$ cat src/rtl/mips_debug_unit_pkg.sv
// Shared definitions for the MIPS debug/sequencing controller: widths, command bytes,
// FSM state encoding and a byte-select helper.
package mips_debug_unit_pkg;

  localparam int unsigned LenData          = 32;
  localparam int unsigned LenAddr          = 8;
  localparam int unsigned NumRegs          = 8;
  localparam int unsigned DumpBytes        = 37;
  localparam int unsigned RstCyclesDefault = 2;

  localparam logic [LenData-1:0] HaltWordDefault = 32'hFFFF_FFFF;

  localparam logic [7:0] CmdLoad = 8'h4C;
  localparam logic [7:0] CmdCont = 8'h43;
  localparam logic [7:0] CmdStep = 8'h53;
  localparam logic [7:0] AckByte = 8'h4B;

  typedef enum logic [3:0] {
    StIdle     = 4'd0,
    StLoad     = 4'd1,
    StWrite    = 4'd2,
    StResetCpu = 4'd3,
    StRun      = 4'd4,
    StStep     = 4'd5,
    StTxSend   = 4'd6,
    StTxWait   = 4'd7
  } state_e;

  // sel 0 picks the most significant byte, so words stream MSB-first.
  function automatic logic [7:0] word_byte(input logic [LenData-1:0] word,
                                           input logic [1:0] sel);
    logic [7:0] b;
    unique case (sel)
      2'd0: b = word[31:24];
      2'd1: b = word[23:16];
      2'd2: b = word[15:8];
      2'd3: b = word[7:0];
    endcase
    return b;
  endfunction

endpackage

$ cat src/rtl/mips_debug_unit_if.sv
// Bundles the UART handshakes and the pipeline-facing debug signals of the debug unit.
interface mips_debug_unit_if;
  import mips_debug_unit_pkg::*;

  logic [7:0]         rx_data;
  logic               rx_done;
  logic               tx_done;
  logic [7:0]         tx_data;
  logic               tx_start;
  logic               halt_flag;
  logic [7:0]         in_pc;
  logic [LenData-1:0] in_reg0_recolector;
  logic [LenData-1:0] in_reg1_recolector;
  logic [LenData-1:0] in_reg2_recolector;
  logic [LenData-1:0] in_reg3_recolector;
  logic [LenData-1:0] in_reg4_recolector;
  logic [LenData-1:0] in_reg5_recolector;
  logic [LenData-1:0] in_reg6_recolector;
  logic [LenData-1:0] in_reg7_recolector;
  logic [LenData-1:0] in_mem_wire;
  logic               debug_flag;
  logic [LenAddr-1:0] out_addr_mem_inst;
  logic [LenData-1:0] out_ins_to_mem;
  logic               wea_ram_inst;
  logic               cpu_enable;
  logic               cpu_reset;
  logic [3:0]         state_leds;

  modport master (
    input  rx_data, rx_done, tx_done, halt_flag, in_pc,
    input  in_reg0_recolector, in_reg1_recolector, in_reg2_recolector, in_reg3_recolector,
    input  in_reg4_recolector, in_reg5_recolector, in_reg6_recolector, in_reg7_recolector,
    input  in_mem_wire,
    output tx_data, tx_start, debug_flag, out_addr_mem_inst, out_ins_to_mem, wea_ram_inst,
    output cpu_enable, cpu_reset, state_leds
  );

  modport slave (
    output rx_data, rx_done, tx_done, halt_flag, in_pc,
    output in_reg0_recolector, in_reg1_recolector, in_reg2_recolector, in_reg3_recolector,
    output in_reg4_recolector, in_reg5_recolector, in_reg6_recolector, in_reg7_recolector,
    output in_mem_wire,
    input  tx_data, tx_start, debug_flag, out_addr_mem_inst, out_ins_to_mem, wea_ram_inst,
    input  cpu_enable, cpu_reset, state_leds
  );

endinterface

$ cat src/rtl/mips_debug_unit_tx_serializer.sv
// Debug tx serializer: byte-index counter, dump byte mux and tx handshake. In ack mode the
// sequence is a single 'K' byte; otherwise it is the 37-byte PC/register/memory dump.
module mips_debug_unit_tx_serializer
  import mips_debug_unit_pkg::*;
(
  input  logic                            clk,
  input  logic                            rst_n,
  input  logic                            start,
  input  logic                            ack_mode,
  input  logic                            sending,
  input  logic                            waiting,
  input  logic                            tx_done,
  input  logic [7:0]                      pc,
  input  logic [NumRegs-1:0][LenData-1:0] regs,
  input  logic [LenData-1:0]              mem,
  output logic [7:0]                      tx_data,
  output logic                            tx_start,
  output logic                            byte_done,
  output logic                            seq_done
);

  logic [5:0] idx_q, idx_d;
  logic       ack_q, ack_d;
  logic       last;
  logic [5:0] k;
  logic [7:0] byte_sel;

  assign last      = ack_q | (idx_q == 6'(DumpBytes - 1));
  assign byte_done = waiting & tx_done;
  assign seq_done  = byte_done & last;
  assign tx_start  = sending;

  always_comb begin
    ack_d = ack_q;
    idx_d = idx_q;
    if (start) begin
      ack_d = ack_mode;
      idx_d = '0;
    end else if (byte_done) begin
      idx_d = last ? 6'd0 : idx_q + 6'd1;
    end
  end

  // Index 0 is the PC; k = idx-1 walks reg0..reg7 (k < 32) then the memory word.
  always_comb begin
    k = idx_q - 6'd1;
    if (ack_q) begin
      byte_sel = AckByte;
    end else if (idx_q == 6'd0) begin
      byte_sel = pc;
    end else if (k[5]) begin
      byte_sel = word_byte(mem, k[1:0]);
    end else begin
      byte_sel = word_byte(regs[k[4:2]], k[1:0]);
    end
  end

  // Inputs are frozen while transmitting, so the muxed byte holds until tx_done.
  assign tx_data = (sending | waiting) ? byte_sel : 8'h00;

  always_ff @(posedge clk or negedge rst_n) begin
    if (!rst_n) begin
      idx_q <= '0;
      ack_q <= 1'b0;
    end else begin
      idx_q <= idx_d;
      ack_q <= ack_d;
    end
  end

endmodule

$ cat src/rtl/mips_debug_unit.sv
// Debug/sequencing controller for the 5-stage MIPS pipeline: program load over UART,
// continuous or single-step execution gating, and state dump back to the host.
module mips_debug_unit
  import mips_debug_unit_pkg::*;
#(
  parameter logic [LenData-1:0] HaltWord  = HaltWordDefault,
  parameter int unsigned        RstCycles = RstCyclesDefault
) (
  input  logic              clk,
  input  logic              reset,
  mips_debug_unit_if.master bus
);

  state_e             state_q, state_d;
  logic [LenAddr-1:0] addr_q, addr_d;
  logic [LenData-1:0] word_q, word_d;
  logic [1:0]         bcnt_q, bcnt_d;
  logic [7:0]         rcnt_q, rcnt_d;
  logic               released_q;

  logic ser_start, ser_ack, byte_done, seq_done;
  logic end_of_load, is_cmd_load, is_cmd_exec, wr_en;
  logic [NumRegs-1:0][LenData-1:0] regs;

  assign regs = {bus.in_reg7_recolector, bus.in_reg6_recolector, bus.in_reg5_recolector,
                 bus.in_reg4_recolector, bus.in_reg3_recolector, bus.in_reg2_recolector,
                 bus.in_reg1_recolector, bus.in_reg0_recolector};

  assign end_of_load = (word_q == HaltWord) | (addr_q == '1);
  assign is_cmd_load = bus.rx_data == CmdLoad;
  assign is_cmd_exec = (bus.rx_data == CmdCont) | (bus.rx_data == CmdStep);

  always_ff @(posedge clk or negedge reset) begin
    if (!reset) begin
      state_q    <= StIdle;
      addr_q     <= '0;
      word_q     <= '0;
      bcnt_q     <= '0;
      rcnt_q     <= '0;
      released_q <= 1'b0;
    end else begin
      state_q    <= state_d;
      addr_q     <= addr_d;
      word_q     <= word_d;
      bcnt_q     <= bcnt_d;
      rcnt_q     <= rcnt_d;
      released_q <= 1'b1;
    end
  end

  always_comb begin
    state_d   = state_q;
    ser_start = 1'b0;
    ser_ack   = 1'b0;
    unique case (state_q)
      StIdle: begin
        if (bus.rx_done && is_cmd_load) begin
          state_d = StLoad;
        end else if (bus.rx_done && is_cmd_exec) begin
          if (bus.halt_flag) begin
            state_d   = StTxSend;
            ser_start = 1'b1;
          end else begin
            state_d = (bus.rx_data == CmdCont) ? StRun : StStep;
          end
        end
      end
      StLoad:     if (bus.rx_done && bcnt_q == 2'd3) state_d = StWrite;
      StWrite:    state_d = end_of_load ? StResetCpu : StLoad;
      StResetCpu: begin
        if (rcnt_q == 8'(RstCycles - 1)) begin
          state_d   = StTxSend;
          ser_start = 1'b1;
          ser_ack   = 1'b1;
        end
      end
      StRun: begin
        if (bus.halt_flag) begin
          state_d   = StTxSend;
          ser_start = 1'b1;
        end
      end
      StStep: begin
        state_d   = StTxSend;
        ser_start = 1'b1;
      end
      StTxSend:   state_d = StTxWait;
      StTxWait: begin
        if (seq_done) begin
          state_d = StIdle;
        end else if (byte_done) begin
          state_d = StTxSend;
        end
      end
      default:    state_d = StIdle;
    endcase
  end

  always_comb begin
    addr_d = addr_q;
    word_d = word_q;
    bcnt_d = bcnt_q;
    rcnt_d = rcnt_q;
    if (state_q == StIdle && bus.rx_done && is_cmd_load) begin
      addr_d = '0;
      bcnt_d = '0;
    end
    if (state_q == StLoad && bus.rx_done) begin
      word_d = {word_q[LenData-9:0], bus.rx_data};
      bcnt_d = bcnt_q + 2'd1;
    end
    // The last address is not incremented so the counter never wraps to 0.
    if (state_q == StWrite) begin
      if (!end_of_load) addr_d = addr_q + 1'b1;
      rcnt_d = '0;
    end
    if (state_q == StResetCpu) rcnt_d = rcnt_q + 8'd1;
  end

  assign wr_en = state_q == StWrite;

  always_comb begin
    bus.debug_flag        = (state_q == StLoad) | wr_en;
    bus.wea_ram_inst      = wr_en;
    bus.out_addr_mem_inst = wr_en ? addr_q : '0;
    bus.out_ins_to_mem    = wr_en ? word_q : '0;
    bus.cpu_enable        = ((state_q == StRun) & ~bus.halt_flag) | (state_q == StStep);
    bus.cpu_reset         = released_q & (state_q != StResetCpu);
    bus.state_leds        = state_q;
  end

  mips_debug_unit_tx_serializer u_tx_serializer (
    .clk       (clk),
    .rst_n     (reset),
    .start     (ser_start),
    .ack_mode  (ser_ack),
    .sending   (state_q == StTxSend),
    .waiting   (state_q == StTxWait),
    .tx_done   (bus.tx_done),
    .pc        (bus.in_pc),
    .regs      (regs),
    .mem       (bus.in_mem_wire),
    .tx_data   (bus.tx_data),
    .tx_start  (bus.tx_start),
    .byte_done (byte_done),
    .seq_done  (seq_done)
  );

endmodule

$ cat src/flat_wrapper.sv
// flat-port wrapper written by rule: the top's interface ports become plain ports
module mips_debug_unit_flat import mips_debug_unit_pkg::*;
#(
  parameter logic [LenData-1:0] HaltWord  = HaltWordDefault,
  parameter int unsigned        RstCycles = RstCyclesDefault
)
  (clk, reset, bus_rx_data, bus_rx_done, bus_tx_done, bus_halt_flag, bus_in_pc, bus_in_reg0_recolector, bus_in_reg1_recolector, bus_in_reg2_recolector, bus_in_reg3_recolector, bus_in_reg4_recolector, bus_in_reg5_recolector, bus_in_reg6_recolector, bus_in_reg7_recolector, bus_in_mem_wire, bus_tx_data, bus_tx_start, bus_debug_flag, bus_out_addr_mem_inst, bus_out_ins_to_mem, bus_wea_ram_inst, bus_cpu_enable, bus_cpu_reset, bus_state_leds);
  mips_debug_unit_if bus_i ();
  input  logic clk;
  input  logic reset;
  input wire logic [$bits(bus_i.rx_data)-1:0] bus_rx_data;
  input wire logic [$bits(bus_i.rx_done)-1:0] bus_rx_done;
  input wire logic [$bits(bus_i.tx_done)-1:0] bus_tx_done;
  input wire logic [$bits(bus_i.halt_flag)-1:0] bus_halt_flag;
  input wire logic [$bits(bus_i.in_pc)-1:0] bus_in_pc;
  input wire logic [$bits(bus_i.in_reg0_recolector)-1:0] bus_in_reg0_recolector;
  input wire logic [$bits(bus_i.in_reg1_recolector)-1:0] bus_in_reg1_recolector;
  input wire logic [$bits(bus_i.in_reg2_recolector)-1:0] bus_in_reg2_recolector;
  input wire logic [$bits(bus_i.in_reg3_recolector)-1:0] bus_in_reg3_recolector;
  input wire logic [$bits(bus_i.in_reg4_recolector)-1:0] bus_in_reg4_recolector;
  input wire logic [$bits(bus_i.in_reg5_recolector)-1:0] bus_in_reg5_recolector;
  input wire logic [$bits(bus_i.in_reg6_recolector)-1:0] bus_in_reg6_recolector;
  input wire logic [$bits(bus_i.in_reg7_recolector)-1:0] bus_in_reg7_recolector;
  input wire logic [$bits(bus_i.in_mem_wire)-1:0] bus_in_mem_wire;
  output wire logic [$bits(bus_i.tx_data)-1:0] bus_tx_data;
  output wire logic [$bits(bus_i.tx_start)-1:0] bus_tx_start;
  output wire logic [$bits(bus_i.debug_flag)-1:0] bus_debug_flag;
  output wire logic [$bits(bus_i.out_addr_mem_inst)-1:0] bus_out_addr_mem_inst;
  output wire logic [$bits(bus_i.out_ins_to_mem)-1:0] bus_out_ins_to_mem;
  output wire logic [$bits(bus_i.wea_ram_inst)-1:0] bus_wea_ram_inst;
  output wire logic [$bits(bus_i.cpu_enable)-1:0] bus_cpu_enable;
  output wire logic [$bits(bus_i.cpu_reset)-1:0] bus_cpu_reset;
  output wire logic [$bits(bus_i.state_leds)-1:0] bus_state_leds;
  assign bus_i.rx_data = bus_rx_data;
  assign bus_i.rx_done = bus_rx_done;
  assign bus_i.tx_done = bus_tx_done;
  assign bus_i.halt_flag = bus_halt_flag;
  assign bus_i.in_pc = bus_in_pc;
  assign bus_i.in_reg0_recolector = bus_in_reg0_recolector;
  assign bus_i.in_reg1_recolector = bus_in_reg1_recolector;
  assign bus_i.in_reg2_recolector = bus_in_reg2_recolector;
  assign bus_i.in_reg3_recolector = bus_in_reg3_recolector;
  assign bus_i.in_reg4_recolector = bus_in_reg4_recolector;
  assign bus_i.in_reg5_recolector = bus_in_reg5_recolector;
  assign bus_i.in_reg6_recolector = bus_in_reg6_recolector;
  assign bus_i.in_reg7_recolector = bus_in_reg7_recolector;
  assign bus_i.in_mem_wire = bus_in_mem_wire;
  assign bus_tx_data = bus_i.tx_data;
  assign bus_tx_start = bus_i.tx_start;
  assign bus_debug_flag = bus_i.debug_flag;
  assign bus_out_addr_mem_inst = bus_i.out_addr_mem_inst;
  assign bus_out_ins_to_mem = bus_i.out_ins_to_mem;
  assign bus_wea_ram_inst = bus_i.wea_ram_inst;
  assign bus_cpu_enable = bus_i.cpu_enable;
  assign bus_cpu_reset = bus_i.cpu_reset;
  assign bus_state_leds = bus_i.state_leds;
  mips_debug_unit #(.HaltWord(HaltWord), .RstCycles(RstCycles)) u_core (.clk(clk), .reset(reset), .bus(bus_i));
endmodule
$ cat config.mk
export PLATFORM = ihp-sg13g2
export DESIGN_NAME = mips_debug_unit_flat
export DESIGN_NICKNAME = d
export VERILOG_FILES = /design/src/rtl/mips_debug_unit_pkg.sv /design/src/rtl/mips_debug_unit_if.sv /design/src/rtl/mips_debug_unit_tx_serializer.sv /design/src/rtl/mips_debug_unit.sv /design/src/flat_wrapper.sv
export SDC_FILE = /design/constraint.sdc
export NUM_CORES = 1
export LEC_CHECK = 0
export BUFFER_PORTS_ARGS = -buffer_cell sg13g2_buf_2
export CORE_ASPECT_RATIO = 0.6
export CORE_MARGIN = 25
export CORE_UTILIZATION = 50
export DETAILED_ROUTE_END_ITERATION = 7
export PLACE_DENSITY_LB_ADDON = 0.2
export SYNTH_ARGS = -nofsm -noshare
export SYNTH_HDL_FRONTEND = slang
export SYNTH_HIERARCHICAL = 1
export SYNTH_SLANG_ARGS = --single-unit
export TNS_END_PERCENT = 30
$ cat constraint.sdc
create_clock -name clk -period 1.7 [get_ports clk]
set_input_delay 0 -clock clk [delete_from_list [all_inputs] [get_ports clk]]
set_output_delay 0 -clock clk [all_outputs]
set_load 0.005 [all_outputs]
Word level (Yosys, flattened, before mapping):

Index checks and enable logic that the tools add are counted.

* add/subtract/negate cells: 5
* order comparisons: 1
* eq/ne operators: 24
* muxes and demuxes: 37
* bitwise logic cells: 11
* reductions and logical operators: 13

Operators by type and width (number)
* binary-select mux 32 bit (select 3 bit): 1
* two-way mux 8 bit: 10
* two-way mux 32 bit: 2
* one-hot mux 8 bit (4 select lines): 2
* equality test 32 bit, second input constant: 1
* two-way mux 4 bit: 8
* one-hot mux 4 bit (8 select lines): 1
* equality test 8 x 7 -> 1 bit, second input constant: 3
* two-way mux 6 bit: 3
* adder 8 x 1 -> 8 bit, second input constant: 2
* equality test 4 x 3 -> 1 bit, second input constant: 4
* equality test 4 x 2 -> 1 bit, second input constant: 2
* equality test 8 x 1 -> 1 bit, second input constant: 1
* equality test 8 bit, second input constant: 1
* adder 6 x 1 -> 6 bit, second input constant: 1
* equality test 2 bit, second input constant: 3
* equality test 6 bit, second input constant: 1
* logical AND 1 bit: 6
* zero test 6 bit: 1
* two-way mux 1 bit: 6
* two-way mux 2 bit: 3
* inequality test 3 x 1 -> 1 bit, second input constant: 2
* bitwise OR 1 bit: 6
* nonzero test 2 bit: 3
* 14 further kinds: 18

* register bits after elaboration: 62
* input port bits: 309
* output and inout bits: 57
* logic and storage cells: 99

Longest topological paths before layout:

Gate-level depths: netlist (run 1).

* depth after elaboration: 8
* depth in mapped cells: 12
* depth with buffers taken out: 10

Cells and area by module:

Netlist (run 1), hierarchy kept.

Modules (own cells, without submodules)
* mips_debug_unit_tx_serializer: instances 1, cells an instance 474, area an instance 6480.7 µm², seq. area each 342.9 µm²
* mips_debug_unit: instances 1, cells an instance 297, area an instance 5232.6 µm², seq. area each 2645.4 µm²

Least setup slack after synthesis (run 1):

OpenSTA, ideal clock, no wires.

* path type: register to register
* start: reg u_core.u_tx_serializer.idx_q[2]
* end: reg u_core.state_q[0] (netlist: u_core/bus.state_leds[0])
* library setup time: 0.122 ns
* data arrival time: 1.478 ns
* data required time: 1.578 ns
* setup slack: 0.099 ns
* stages on the path, launching flop included: 11
* path buffers: 3
* clock period less this slack: 1.601 ns
* cells stage by stage: dfrbpq_1 > buf_8 > buf_2 > buf_1 > nand4_1 > a21oi_1 > nor2_1 > a21o_1 > a221oi_1 > nor2b_2 > mux2_1

* word-level cells in the longest chain between the ends: 5
* elaborated cells on any way between the ends: 7
* those cells by class: eq/ne: 2; mux: 2; bitwise: 2; reduce/logical: 1

Ends and longest elaborated chain
* start, declared: RTL line mips_debug_unit_tx_serializer.sv:22 `logic [5:0] idx_q, idx_d;`
* start signal, assigned: RTL line mips_debug_unit_tx_serializer.sv:66 `idx_q <= idx_d;`
* equality test 6 bit *: RTL line mips_debug_unit_tx_serializer.sv:28 `assign last = ack_q | (idx_q == 6'(DumpBytes - 1));`
* bitwise OR 1 bit *: RTL line mips_debug_unit_tx_serializer.sv:28
* AND 1 bit *: RTL line mips_debug_unit_tx_serializer.sv:30 `assign seq_done = byte_done & last;`
* named net u_core.seq_done: RTL line mips_debug_unit.sv:21 `logic ser_start, ser_ack, byte_done, seq_done;`
* two-way mux 4 bit or inequality test 3 x 1 -> 1 bit (tied branches)
* one-hot mux 4 bit (8 select lines) or AND reduction 5 bit (tied branches)
* end signal, assigned: RTL line mips_debug_unit.sv:35 `state_q <= StIdle;`
* end signal, assigned: RTL line mips_debug_unit.sv:42 `state_q <= state_d;`
* end, declared: RTL line mips_debug_unit.sv:14 `state_e state_q, state_d;`

The timed path passes the listed nets; every way through them passes the cells marked *.
A chain may end at the register's enable or synchronous reset.

Worst setup path in the final report (run 1):

* start: reg u_core.u_tx_serializer.idx_q[1]
* end: out bus_tx_data[1]

* word-level cells in the longest chain between the ends: 8
* elaborated cells on any way between the ends: 14
* those cells by class: add/sub: 1; eq/ne: 3; mux: 8; reduce/logical: 2

Ends and longest elaborated chain
* subtractor 6 x 1 -> 6 bit: RTL line mips_debug_unit_tx_serializer.sv:46 `k = idx_q - 6'd1;`
* binary-select mux 32 bit (select 3 bit): RTL line mips_debug_unit_tx_serializer.sv:54 `byte_sel = word_byte(regs[k[4:2]], k[1:0]);`
* two-way mux 32 bit (not written as such): RTL line mips_debug_unit_tx_serializer.sv:54
* one-hot mux 8 bit (4 select lines): RTL line mips_debug_unit_pkg.sv:33 `unique case (sel)`
* two-way mux 8 bit: RTL line mips_debug_unit_tx_serializer.sv:51 `end else if (k[5]) begin`
* two-way mux 8 bit *: RTL line mips_debug_unit_tx_serializer.sv:49 `end else if (idx_q == 6'd0) begin`
* two-way mux 8 bit *: RTL line mips_debug_unit_tx_serializer.sv:47 `if (ack_q) begin`
* two-way mux 8 bit *: RTL line mips_debug_unit_tx_serializer.sv:59 `assign tx_data = (sending | waiting) ? byte_sel : 8'h00;`
* end, declared: RTL line flat_wrapper.sv:25 `output wire logic [$bits(bus_i.tx_data)-1:0] bus_tx_data;`

Mark *: on every way between the ends. The rest lies on a longest branch, timed or not. The select of a mux whose other input is x is not followed.

==> impl_metrics.ini, run 1 <==
[outcome]
status = finished, violations left
violations = fanout limit, setup timing

[finish]
area_growth_pct = 41.4
final_nets = 1544
fin_util_pct = 74.2
num_antenna_cells = 0
drive_gt1_share_pct = 38.1
finalNonFillerCells = 1236

[yosys]
netlist_top_cells_area = dfrbpq_1 (26%), mux4_1 (15%), mux2_1 (12%)
netlist_area_sq_um = 11700
yosysWarningCount = 5
yosysTopAreaCellShare_pct = 25.5
ys.flop_type = dfrbpq_1
ys_seq_elements = 61
synthCells = 771
seq_area_frac_synth_pct = 25.5
yosys.area.top_type = dfrbpq_1
synth_fp_nets = 1080
ys_types = 38
avgSynthCellArea_sq_um = 15.2

[clocking]
cts_tree = built
cts.sinks = 61
cts_buffer_depth = 2
clk_latency_ns = 0.29
numCtsBuffers = 17
clkTransAtPathRegs_ns = 0.03
htree_levels = 4
ctsRootBufferMaster = buf_8

[grt]
use_metal4_pct = 0.615
grt_use_total_pct = 14.0
metal2_usage_pct = 32.8
grt.busiest_layer = Metal2
overflow = 0
grt_pass1_vias = 8260
grt_start_max_net_pins = 17
antenna_found_initial = 0
grt_pass1_wl_um = 64800
grt_util_metal3_pct = 23.4

[sta]
fmax_mhz = 533
maxSlewHeadroom_pct = 83.9
worst_pin_slew_ns = 0.403
drv_slew = 0
worst_slack_ns = -0.175
rsz0062_at_grt = true
hold_viol_final = 0
period_share_pct = 110
worst_clock_skew_ns = 0.00887
whs_ns = 0.0429
fin_crit_ns = 1.88
setup_viol = 8
drv_fanout = 1

[worst_setup_path]
worstSetupPathType = reg2out
setup.worst_path.end_class = output pin
slowest_stage = mux4_1
r2r_cells = 11
crit_chain = nor4_2, xnor2_1, buf_8, mux4_1, o21ai_1, nand2b_1, and3_1, a221oi_1, buf_2
cp.required_ns = 1.70
r2r_slack_ns = 0.11
worst_path_largest_cell_delay_ns = 0.27
critPathLaunchType = register
crit_fanout = 7
worstPathArrival_ns = 1.88
r2r-end = u_core/u_tx_serializer/idx_q[5]$_DFFE_PN0P_
rr_startpoint = u_core/bus.state_leds[0]$_DFFE_PN0P_

[floorplan]
start_util_pct = 52.5
die_w_um = 248
die_height_um = 169
ios = 366
rows = 30
die_area_sq_um = 41700
tapCellCount = 0
coreArea_sq_um = 22300

[place]
hpwl_um = 39100
portBuffers = 364
gp_congestion = 0.621
dp.cells = 1187
dp_slack_ns = 0.0344

[route]
wl_per_cell_um = 36.9
drc = 0
firstDrtPassIters = 5
routed_wl_um = 45600
via_per_inst = 6.40
drtAntennaViolNets = 0
drt_iter0_drc = 765
vias = 7913

[worst_hold_path]
min-delay-start = bus_rx_done
hold_path_class = in2reg
hold_depth = 4
holdPathEnd = u_core/bcnt_q[0]$_DFFE_PN0P_

[pwr]
power.total_mw = 10.2
power_leakage_nw = 484
peakVddDrop_v = 0.0211
power_density_nw_per_um2 = 618

[flow_run]
drv_cap = 0
through the flow:
| stage | area (sq um) | TNS, ns |
|---|---|---|
| floorplan | 11700 | 0 |
| global placement | 15300 | 0 |
| detailed placement | 15300 | 0 |
| CTS | 16500 | -0.646 |
| global route | 16600 | -1.69 |
| finish | 16600 | -1.11 |
cells by family after synthesis:
family / count (synthesis) / synth area share, %
compound gates: 141 / 12.2
flops: 61 / 25.5
mux: 120 / 26.3
buf+inv: 92 / 7.42
other cells: 2 / 0.124
simple gates: 341 / 26.7
xor+xnor: 14 / 1.73
final cells by class:
type | count | area, sq um
multi-input cells | 616 | 7920
tie cells | 2 | 14.5
inverters | 25 | 138
flip-flops and latches | 61 | 3000
clock buffers | 17 | 749
repair buffers | 512 | 4730
clock inverters | 3 | 16.3
fillers | 1075 | 5750
cell usage after synthesis, types with 23 or more instances:
master / n
nor2_1: 79
and2_1: 52
buf_2: 29
inv_1: 25
a21oi_1: 33
o21ai_1: 69
mux4_1: 45
dfrbpq_1: 61
mux2_1: 75
nand2_1: 40
nor3_1: 36
nand2b_1: 23
nand3_1: 23
buf_1: 23
worst max-delay path by stage:
stage	startpoint	endpoint	slack, ns	cells past startpoint
floorplan	u_core/u_tx_serializer/idx_q[2]$_DFFE_PN0P_	u_core/bus.state_leds[0]$_DFFE_PN0P_	0.1	10
global route	u_core/u_tx_serializer/idx_q[1]$_DFFE_PN0P_	bus_tx_data[6]	-0.25	9
finish	u_core/u_tx_serializer/idx_q[1]$_DFFE_PN0P_	bus_tx_data[1]	-0.18	9
CTS	u_core/u_tx_serializer/idx_q[2]$_DFFE_PN0P_	bus_tx_data[7]	-0.10	10
detailed placement	u_core/u_tx_serializer/idx_q[0]$_DFFE_PN0P_	bus_tx_data[7]	0.03	10
global placement	u_core/u_tx_serializer/idx_q[0]$_DFFE_PN0P_	bus_tx_data[7]	0.07	10
flip-flops by register name, summed over array words and instances, names as in the netlist:
register / cells
u_core/addr_q: 8
u_core/bcnt_q: 2
u_core/bus.state_leds: 3
u_core/rcnt_q: 8
u_core/released_q: 1
u_core/u_tx_serializer/ack_q: 1
u_core/u_tx_serializer/idx_q: 6
u_core/word_q: 32
timing repair:
action	CTS	global route
hold endpoints to repair	11	0
setup buffers	11	10
gates resized for setup	52	12
hold buffers	9	0
pin swaps	17	13
setup endpoints to repair	8	37
per-layer routing:
metal   part of all wire [%]  wire length (um)  vias up
Metal1                     -                 -     3828
Metal2                    49             22500     3707
Metal3                    46             20900      355
Metal4                   4.8              2210       23
Metal5                  0.21                98        -
power by group:
| group | internal (mW) | switching [mW] |
|---|---|---|
| Clock | 1.41 | 0.533 |
| Sequential | 2.25 | 0.179 |
| Combinational | 2.95 | 2.92 |
| Total | 6.61 | 3.63 |
worst max-delay path, delay by kind of cell (launching register included):
family | cells | cell delay (ns)
xor gates and xnor gates | 1 | 0.20
muxes | 1 | 0.27
and+or+nand+nor | 3 | 0.43
buffers and inverters | 2 | 0.26
AOI/OAI and AO/OA | 2 | 0.22
DFF | 1 | 0.20
placed cells by master, fill, tap and decap left out, types with 4 or more instances in the layout:
| master | instances |
|---|---|
| buf_2 | 399 |
| buf_1 | 85 |
| nor2_1 | 74 |
| mux2_1 | 74 |
| o21ai_1 | 69 |
| dfrbpq_1 | 56 |
| and2_1 | 52 |
| mux4_1 | 45 |
| nand2_1 | 36 |
| nor3_1 | 33 |
| a21oi_1 | 32 |
| inv_1 | 27 |
| nand2b_1 | 23 |
| nand3_1 | 23 |
| a221oi_1 | 20 |
| nand4_1 | 19 |
| buf_16 | 16 |
| or2_1 | 16 |
| a22oi_1 | 14 |
| nor2b_1 | 12 |
| buf_4 | 11 |
| xnor2_1 | 10 |
| buf_8 | 9 |
| dlygate4sd3_1 | 9 |
| nor4_2 | 9 |
| and3_1 | 7 |
| nor4_1 | 6 |
| nor2_2 | 6 |
| a21o_1 | 5 |
| dfrbpq_2 | 5 |
| nor3_2 | 4 |
| nor2b_2 | 4 |
| xor2_1 | 4 |
| nand2_2 | 4 |
(Power assumes the default switching activity.)
==> run 2: changes to the inputs <==
Settings changed: CORE_UTILIZATION 50 to 54.
Clock period 1.7 ns to 2.2 ns, I/O delays scaled along.
==> run 2 against run 1 <==
Effect of this change: the flow finishes with violations (fanout limit); largest cell class unchanged; via count fell by 0.33%; die area fell by 5.6%; critical endpoint is now bus_tx_data[5]; wire length fell by 1.7%.
==> impl_metrics.ini, run 2 (synthesized netlist as in run 1, its figures left out) <==
[route]
drt_iter0_drc = 834
wl_metal3_um = 20700
via_per_inst = 6.58
drc = 0
wl_metal2_um = 22000
wl_per_cell_um = 37.4
vias = 7887
metal4_length_um = 2070
routed_wl_um = 44800
firstDrtPassIters = 5
drtAntennaViolNets = 0

[worst_setup_path]
slowest_stage = mux4_1
worst_path_largest_cell_delay_ns = 0.28
rr_startpoint = u_core/u_tx_serializer/idx_q[0]$_DFFE_PN0P_
cp.required_ns = 2.20
setup.worst_path.end_class = output pin
crit_fanout = 8
r2r_slack_ns = 0.46
worstPathArrival_ns = 2.09
critPathLaunchType = register
crit_chain = nor4_2, xnor2_1, buf_2, buf_2, mux4_1, nand2_1, nand4_1, a221oi_1, nor4_2, buf_2
startpoint = u_core/u_tx_serializer/idx_q[3]$_DFFE_PN0P_
worstSetupPathType = reg2out
cp_common_cell = buf_2

[finish]
final_cell_mix = buf_2 (379), buf_1 (85), nor2_1 (78), mux2_1 (75), o21ai_1 (69)
reg_top3 = u_core/word_q (32), u_core/addr_q (8), u_core/rcnt_q (8)
seq_area_sq_um = 2990
fillCellCount = 946
largest_register = u_core/word_q
multi_input_area_sq_um = 7850
final_nets = 1507
final_common_cell = buf_2
area_growth_pct = 36.5
drive_gt1_share_pct = 34.7
num_antenna_cells = 0
largest_reg_flops = 32

[pwr]
peakVddDrop_v = 0.0154
p_clk_share_pct = 19.9
power_density_nw_per_um2 = 472
seq_power_share_pct = 24.9
switching_share_pct = 36.1
p_sw_mw = 2.72
combPwrFrac_pct = 55.2
power_leakage_nw = 420
p_int_mw = 4.82

[place]
portBuffers = 364
gp_congestion = 0.630
hpwl_um = 38500
dp_slack_ns = 0.365

[sta]
worst_clock_skew_ns = 0.00553
period_share_pct = 95.2
maxSlewHeadroom_pct = 81.0
worst_pin_slew_ns = 0.477
setup_viol = 0
fin_crit_ns = 2.09
fmax_mhz = 477
worst_slack_ns = 0.105
drv_fanout = 1
hold_viol_final = 0
whs_ns = 0.0538
drv_slew = 0

[clocking]
cts.sinks = 61
cts_buffer_depth = 2
clk_latency_ns = 0.29
htree_levels = 4
clkTransAtPathRegs_ns = 0.03
numCtsBuffers = 17
ctsRootBufferMaster = buf_8
cts_tree = built

[floorplan]
die_w_um = 240
rows = 29
die_height_um = 164
start_util_pct = 56.4
coreArea_sq_um = 20800
tapCellCount = 0
die_area_sq_um = 39400
ios = 366

[grt]
grt_pass1_wl_um = 63300
overflow = 0
grt_pass1_vias = 7982
grt_use_total_pct = 14.6
grt_start_max_net_pins = 17
antenna_found_initial = 0

[flow_run]
drv_cap = 0

[worst_hold_path]
hold_path_class = in2reg
min-delay-start = bus_tx_done

[outcome]
violations = fanout limit
status = finished, violations left
-- run 2: cell type report --
class / count / area share, %
Tie cell: 2 / 0.0908
Multi-Input combinational cell: 616 / 49.1
Inverter: 25 / 0.851
Timing Repair Buffer: 475 / 26.5
Sequential cell: 61 / 18.7
Clock inverter: 3 / 0.102
Clock buffer: 17 / 4.69
-- run 2: worst paths after layout --
check | end | depth (start not counted)
setup / recovery | bus_tx_data[5] | 10
hold / removal | u_core/u_tx_serializer/idx_q[3]$_DFFE_PN0P_ | 5
max in group asynchronous | u_core/u_tx_serializer/idx_q[3]$_DFFE_PN0P_ | 5
hold reg to reg | u_core/bcnt_q[1]$_DFFE_PN0P_ | 1
min in group asynchronous | u_core/word_q[13]$_DFFE_PN0P_ | 2
setup reg to reg | u_core/bus.state_leds[0]$_DFFE_PN0P_ | 9
-- run 2: what timing repair did --
action	in CTS	in global routing
endpoints found under the hold margin	12	0
setup buffers	0	7
setup endpoints to repair	0	8
hold buffers	9	0
gates resized for setup	0	9
-- run 2: power groups by stage --
stage	clock network, mW	logic [mW]	registers [mW]
floorplan	0	2.96	1.82
global placement	0	3.89	1.87
detailed placement	0	3.95	1.88
CTS	1.51	3.98	1.87
global route	1.56	4.38	1.90
finish	1.50	4.16	1.88
-- run 2: through the flow --
| step | power, mW | TNS (ns) | utilization (%) | std cells | area, sq um |
|---|---|---|---|---|---|
| 6_report | 7.54 | 0 | 76.9 | 1199 | 16000 |
| 3_3_place_gp | 5.77 | 0 | 72.2 | 1163 | 15000 |
| 5_1_grt | 7.83 | -0.00974 | 76.9 | 1199 | 16000 |
| 2_1_floorplan | 4.78 | 0 | - | 771 | 11700 |
| 4_1_cts | 7.36 | 0 | 76.6 | 1192 | 15900 |
| 3_5_place_dp | 5.83 | 0 | 72.2 | 1163 | 15000 |
-- run 2: per-layer routing --
| metal | vias to the layer above | GRT usage, % | share of wire [%] |
|---|---|---|---|
| Metal1 | 3749 | - | - |
| Metal2 | 3722 | 35.0 | 49 |
| Metal3 | 397 | 24.4 | 46 |
| Metal4 | 19 | 0.158 | 4.6 |
| Metal5 | - | 0 | 0.24 |
-- run 2: worst max-delay path, delay by kind of cell (launching register included) --
kind                      cells  cell delay, ns
AOI/OAI and AO/OA             1            0.20
xor gates and xnor gates      1            0.14
buffers and inverters         3            0.45
DFF                           1            0.25
muxes                         1            0.28
and+or+nand+nor               4            0.48
